[src/rtl/pipelined_addsub.sv]
// Multi-limb adder/subtractor: one LIMB-wide carry-chain adder reused over
// WIDTH/LIMB cycles, with the carry registered between limbs.
module pipelined_addsub #(
  parameter int unsigned WIDTH = 384,
  parameter int unsigned LIMB  = 128
) (
  input  logic             clk,
  input  logic             rst,
  input  logic             start,
  input  logic             subtract,
  input  logic             Cin,
  input  logic [WIDTH-1:0] A,
  input  logic [WIDTH-1:0] B,
  output logic [WIDTH:0]   C,
  output logic             busy,
  output logic             done
);

  localparam int unsigned NLIMB = WIDTH / LIMB;
  localparam int unsigned CW    = (NLIMB > 1) ? $clog2(NLIMB) : 1;
  localparam logic [CW-1:0] LAST_LIMB = CW'(NLIMB - 1);

  generate
    if (((WIDTH % LIMB) != 0) || (NLIMB < 1)) begin : g_param_check
      $error("pipelined_addsub: WIDTH must be a non-zero multiple of LIMB");
    end
  endgenerate

  typedef enum logic [1:0] {
    IDLE = 2'd0,
    RUN  = 2'd1,
    FIN  = 2'd2
  } state_t;

  state_t           r_state;
  state_t           w_next;
  logic [CW-1:0]    r_cnt;
  logic [WIDTH-1:0] r_a;
  logic [WIDTH-1:0] r_b;
  logic [WIDTH-1:0] r_res;
  logic             r_carry;
  logic [WIDTH:0]   r_c;
  logic             r_busy;
  logic             r_done;

  logic             w_accept;
  logic             w_last;
  logic [LIMB:0]    w_sum;
  logic [WIDTH-1:0] w_res_next;

  assign w_accept = start && ((r_state == IDLE) || (r_state == FIN));
  assign w_last   = (r_state == RUN) && (r_cnt == LAST_LIMB);

  // One limb of the carry chain; new limb enters the result at the top.
  assign w_sum      = {1'b0, r_a[LIMB-1:0]} + {1'b0, r_b[LIMB-1:0]} + (LIMB+1)'(r_carry);
  assign w_res_next = WIDTH'({w_sum[LIMB-1:0], r_res} >> LIMB);

  always_ff @(posedge clk) begin
    if (rst) begin
      r_state <= IDLE;
    end else begin
      r_state <= w_next;
    end
  end

  always_comb begin
    w_next = r_state;
    case (r_state)
      IDLE:    if (start) w_next = RUN;
      RUN:     if (r_cnt == LAST_LIMB) w_next = FIN;
      FIN:     w_next = start ? RUN : IDLE;
      default: w_next = IDLE;
    endcase
  end

  always_ff @(posedge clk) begin
    if (rst) begin
      r_busy  <= 1'b0;
      r_done  <= 1'b0;
      r_cnt   <= '0;
      r_a     <= '0;
      r_b     <= '0;
      r_res   <= '0;
      r_carry <= 1'b0;
      r_c     <= '0;
    end else begin
      r_busy <= (w_next == RUN);
      r_done <= (w_next == FIN);
      if (w_accept) begin
        // Subtraction is A + ~B + 1; the +1 rides in on the initial carry.
        r_a     <= A;
        r_b     <= subtract ? ~B : B;
        r_carry <= subtract | Cin;
        r_cnt   <= '0;
      end else if (r_state == RUN) begin
        r_a     <= r_a >> LIMB;
        r_b     <= r_b >> LIMB;
        r_carry <= w_sum[LIMB];
        r_res   <= w_res_next;
        r_cnt   <= r_cnt + CW'(1);
        if (w_last) begin
          r_c <= {w_sum[LIMB], w_res_next};
        end
      end
    end
  end

  assign C    = r_c;
  assign busy = r_busy;
  assign done = r_done;

endmodule

[config.mk]
export PLATFORM = ihp-sg13g2
export DESIGN_NAME = pipelined_addsub
export DESIGN_NICKNAME = d
export VERILOG_FILES = /design/src/rtl/pipelined_addsub.sv
export SDC_FILE = /design/constraint.sdc
export NUM_CORES = 2
export LEC_CHECK = 0
export BUFFER_PORTS_ARGS = -buffer_cell sg13g2_buf_2
export CAP_MARGIN = 20
export CORE_MARGIN = 24
export CORE_UTILIZATION = 25
export DETAILED_ROUTE_END_ITERATION = 16
export MAX_ROUTING_LAYER = Metal4
export PLACE_DENSITY = 0.48
export SLEW_MARGIN = 10
export SYNTH_ARGS = -nofsm -noshare
export SYNTH_HDL_FRONTEND = slang
export SYNTH_SLANG_ARGS = --single-unit
[constraint.sdc]
create_clock -name clk -period 2.69 [get_ports clk]
set_input_delay 0.807 -clock clk [delete_from_list [all_inputs] [get_ports clk]]
set_output_delay 0.807 -clock clk [all_outputs]
set_load 0.02 [all_outputs]
==> flow_results.org <==
** Final layout
- Of the cells placed in the final design, the portion with a size suffix greater than 1 is 15.45%.
- Fill cells in the final layout number 37220.
- Final Net Count :: 13330
- In the final layout, flip-flops and latches occupy 69280 um^2.
- In the final layout, the multi-input gates occupy 62010 um^2.
- Post-Route Utilization :: 31.86%
- Relative to the synthesized area, the layout overhead comes to 26.73%.

** Synthesis
- After synthesis the netlist holds a flip-flop and latch count of 1414.
- Average cell area after synthesis :: 14.97 um^2
- After synthesis the cells add up to 138800 um^2.
- Number of standard cells after synthesis :: 9269
- Most used DFF post-synth :: sg13g2_dfrbpq_1
- Warnings from Yosys :: 1
- Sequential fraction of the synthesis area :: 49.92%
- After synthesis, the netlist uses 41 different library cells.

** Floorplanning
- From left edge to right edge, the die measures 793.0 um.
- Core Box Area :: 551900 um^2
- The die is 793.0 um tall.
- Starting Density :: 25.14%
- After floorplanning, the core was divided into 196 placement rows.
- Tap cell count :: 0
- Top Ports :: 1160
- Area of the die :: 628900 um^2

** Worst setup path
- The worst register-to-register path ends at C[373]$_SDFFE_PP0P_.
- For the worst setup path, the data arrival time is 3.20 ns.
- Type of element capturing the critical path :: register
- The worst setup path is launched from a register.
- Along the worst path, the maximum fanout reaches 4.
- By startpoint and endpoint, the worst setup path is classified as reg -> reg.
- Cell count of the worst reg-to-reg path :: 21
- In this run the critical register-to-register path is launched from r_b[0]$_SDFFE_PP0P_.
- Slack of the worst reg-to-reg path :: -0.20 ns
- Required time of the critical path :: 3.00 ns

** Placement
- Half-perimeter wire length of the detailed placement result :: 406400 um
- Worst setup slack before clock tree synthesis :: -0.3400 ns
- Port Buf Inserts :: 1159
- Routability-driven placement finished with a final weighted congestion of 0.7061.

** Worst hold path
- Worst Hold Path EP :: C[32]$_SDFFE_PP0P_
- In this run the most critical hold path is launched from r_res[160]$_SDFFE_PP0P_.
- Hold WC Path Type :: reg -> reg
- Counting instances, the worst hold path has a depth of 2.

** Power
- For this design the ratio of total power to cell area is 314.3 nW/um^2.
- Summed over all cells, the static leakage comes to 24180 nW.
- Worst ir drop on vdd :: 17950 uV

** Clock network
- In this run, CTS created clock tree buffers numbering 214.
- Clock latency on the worst-skew pair, taken at its later pin, is 0.44 ns.
- CTS H-tree depth :: 5
- The clock drives 1414 sinks.
- CTS tree :: built
- Clock-pin slew was measured on the worst setup and hold paths at 0.03 ns.
- Number of hold-repair buffers added at the cts stage :: 0
- The clock passes through at most 4 buffers.
- CTS placed an instance of sg13g2_buf_16 at the clock tree root.

** Routing
- Overall via count from detail_route :: 69970
- Once detail routing completed, the nets flagged for antenna violations numbered 0.
- The final layout contains routed wiring with a total length of 476800 um.
- The first detailed-routing pass took 5 iterations.
- Post-detailed-route via-to-cell ratio :: 5.563
- Routed len/inst :: 37.91 um
- DRC viols :: 0
- After the first detailed-routing iteration, the DRC count stood at 3774.

** STA
- After layout, the minimum clock period comes to 2.887 ns.
- Measured against its own limit, the worst slew margin works out to 78.94%.
- PnR worst setup slack :: -0.1971 ns
- Max-fanout violation count :: 0
- Setup violations remaining at the end of the flow were counted as 70.
- For this run, the top clock speed supported by timing is 346.4 MHz.
- The total count of hold-check failures in the final report was 0.
- Setup repair after global routing could not meet its margin everywhere.
- Pin slew with the least headroom to its limit :: 0.5281 ns
- Final hold analysis gives a worst-case slack of 0.2867 ns.
- Setup total negative slack on the finished layout was measured at -6.370 ns.
- The final critical path takes up 107.3% of the cycle.
- Clock skew on the completed layout was measured at 0.01893 ns.
- Number of pins exceeding their max-slew limit in the final report :: 0

** Global routing
- Via count of the first global-routing pass :: 73970
- Number of antenna violations at the first check in global routing :: 19
- Wire length of the first global-routing pass :: 643300 um
- For this run the aggregate overflow at the end of global routing stands at 0.
- Entering global routing, the biggest net connects 9 pins.
- Total Routing Usage GR :: 12.89%

** Flow run
- Max capacitance violation total :: 0

** Run status
- The flow ran to the end, but the final reports show violations.
- Violated checks :: setup timing
-- cells in the mapped netlist, types with 36 or more instances --
master | n | area share [%]
sg13g2_buf_4 | 45 | 0.47
sg13g2_dfrbpq_1 | 1414 | 50
sg13g2_inv_1 | 72 | 0.28
sg13g2_a22oi_1 | 300 | 2.3
sg13g2_nor2_1 | 1058 | 5.5
sg13g2_buf_1 | 804 | 4.2
sg13g2_nand2b_1 | 42 | 0.27
sg13g2_a21o_1 | 47 | 0.43
sg13g2_nand3_1 | 39 | 0.25
sg13g2_nor2b_1 | 36 | 0.24
sg13g2_a221oi_1 | 73 | 0.76
sg13g2_buf_2 | 111 | 0.73
sg13g2_or2_1 | 67 | 0.44
sg13g2_o21ai_1 | 296 | 1.9
sg13g2_nand2_1 | 2188 | 11
sg13g2_xor2_1 | 454 | 4.7
sg13g2_nor3_1 | 117 | 0.76
sg13g2_and2_1 | 72 | 0.47
sg13g2_xnor2_1 | 195 | 2.0
sg13g2_a21oi_1 | 1673 | 11
-- state kept, by name (all words and copies together) (netlist names) --
register  count
r_cnt         2
r_res       256
r_state       2
C           385
r_carry       1
r_b         384
r_a         384
-- critical path: stages (launching register included) --
cell	delay [ns]
sg13g2_dfrbpq_2	0.19
sg13g2_a21o_1	0.12
sg13g2_nand3_1	0.11
sg13g2_buf_2	0.12
sg13g2_buf_1	0.07
sg13g2_a22oi_1	0.13
sg13g2_buf_8	0.11
sg13g2_a221oi_1	0.12
sg13g2_buf_2	0.12
sg13g2_a21o_1	0.15
sg13g2_nand4_1	0.09
sg13g2_nand4_1	0.14
sg13g2_buf_8	0.12
sg13g2_a22oi_1	0.14
sg13g2_buf_8	0.13
sg13g2_nand4_1	0.22
sg13g2_nand2_2	0.11
sg13g2_a21o_1	0.15
sg13g2_buf_1	0.09
sg13g2_a21oi_2	0.06
sg13g2_xnor2_1	0.15
sg13g2_a21oi_1	0.09
-- cell usage in the layout (no fill, tap or decap), drive strengths merged --
master,n
mux2,2
inv,74
nor2b,38
antennanp,6
dfrbpq,1414
nand2b,42
nand3,39
nand3b,12
a221oi,73
or3,7
nand4,21
xnor2,195
buf,2867
nand2,2193
o21ai,296
a22oi,300
tiehi,1414
and2,73
or2,70
nor2,1068
xor2,454
nor4,47
a21o,49
nor3,119
and4,8
a21oi,1678
or4,4
and3,14
-- power breakdown --
part / internal, mW / switching (mW)
registers: 29.7 / 0.605
clock network: 12.4 / 7.09
logic: 1.96 / 3.51
-- area by class of cell --
cell class	count	area share, %
multi-input cells	6802	35.26
repair buffers	2638	13.35
clock buffers	229	5.907
clock inverters	2	0.006190
inverters	72	0.2228
tie cells	1414	5.835
diodes	6	0.01857
flip-flops and latches	1414	39.40
-- per-layer routing --
| metal | routed length, um | up-vias | GRT usage [%] |
|---|---|---|---|
| Metal2 | 209600 | 32020 | 18.92 |
| Metal1 | - | 36910 | - |
| Metal4 | 12000 | 0 | 0.1865 |
| Metal5 | 0 | - | - |
| Metal3 | 255200 | 1037 | 18.30 |
-- per-stage QoR --
step / power [mW] / cell area (um^2) / cells
3_5_place_dp: 35.92 / 163100 / 12220
6_report: 55.27 / 175900 / 12580
3_3_place_gp: 35.92 / 163000 / 12210
4_1_cts: 55.37 / 174200 / 12510
5_1_grt: 57.02 / 175900 / 12580
2_1_floorplan: 33.25 / 149000 / 10680
-- cell families after synthesis --
logic type / share of synthesized area, %
simple gates: 20.69
compound gates: 16.49
flops: 49.92
buf+inv: 6.087
xor+xnor: 6.789
mux: 0.02615
other cells: 0.005230
-- worst max-delay path by stage --
stage,startpoint,cells past startpoint,endpoint
after floorplan,r_b[3]$_SDFFE_PP0P_,19,r_res[357]$_SDFFE_PP0P_
after global placement,r_b[3]$_SDFFE_PP0P_,20,C[381]$_SDFFE_PP0P_
after detailed placement,r_b[3]$_SDFFE_PP0P_,19,r_res[377]$_SDFFE_PP0P_
after CTS,r_a[3]$_SDFFE_PP0P_,20,r_res[368]$_SDFFE_PP0P_
after global routing,r_b[3]$_SDFFE_PP0P_,22,r_res[368]$_SDFFE_PP0P_
final,r_b[0]$_SDFFE_PP0P_,21,C[373]$_SDFFE_PP0P_
-- timing repair --
item	CTS	global route
setup buffers	68	65
pin swaps	68	128
gates cloned	0	0
gates resized for setup	44	229
endpoints found under the setup margin	98	171
Note: power is estimated with default switching activity, not from simulation.
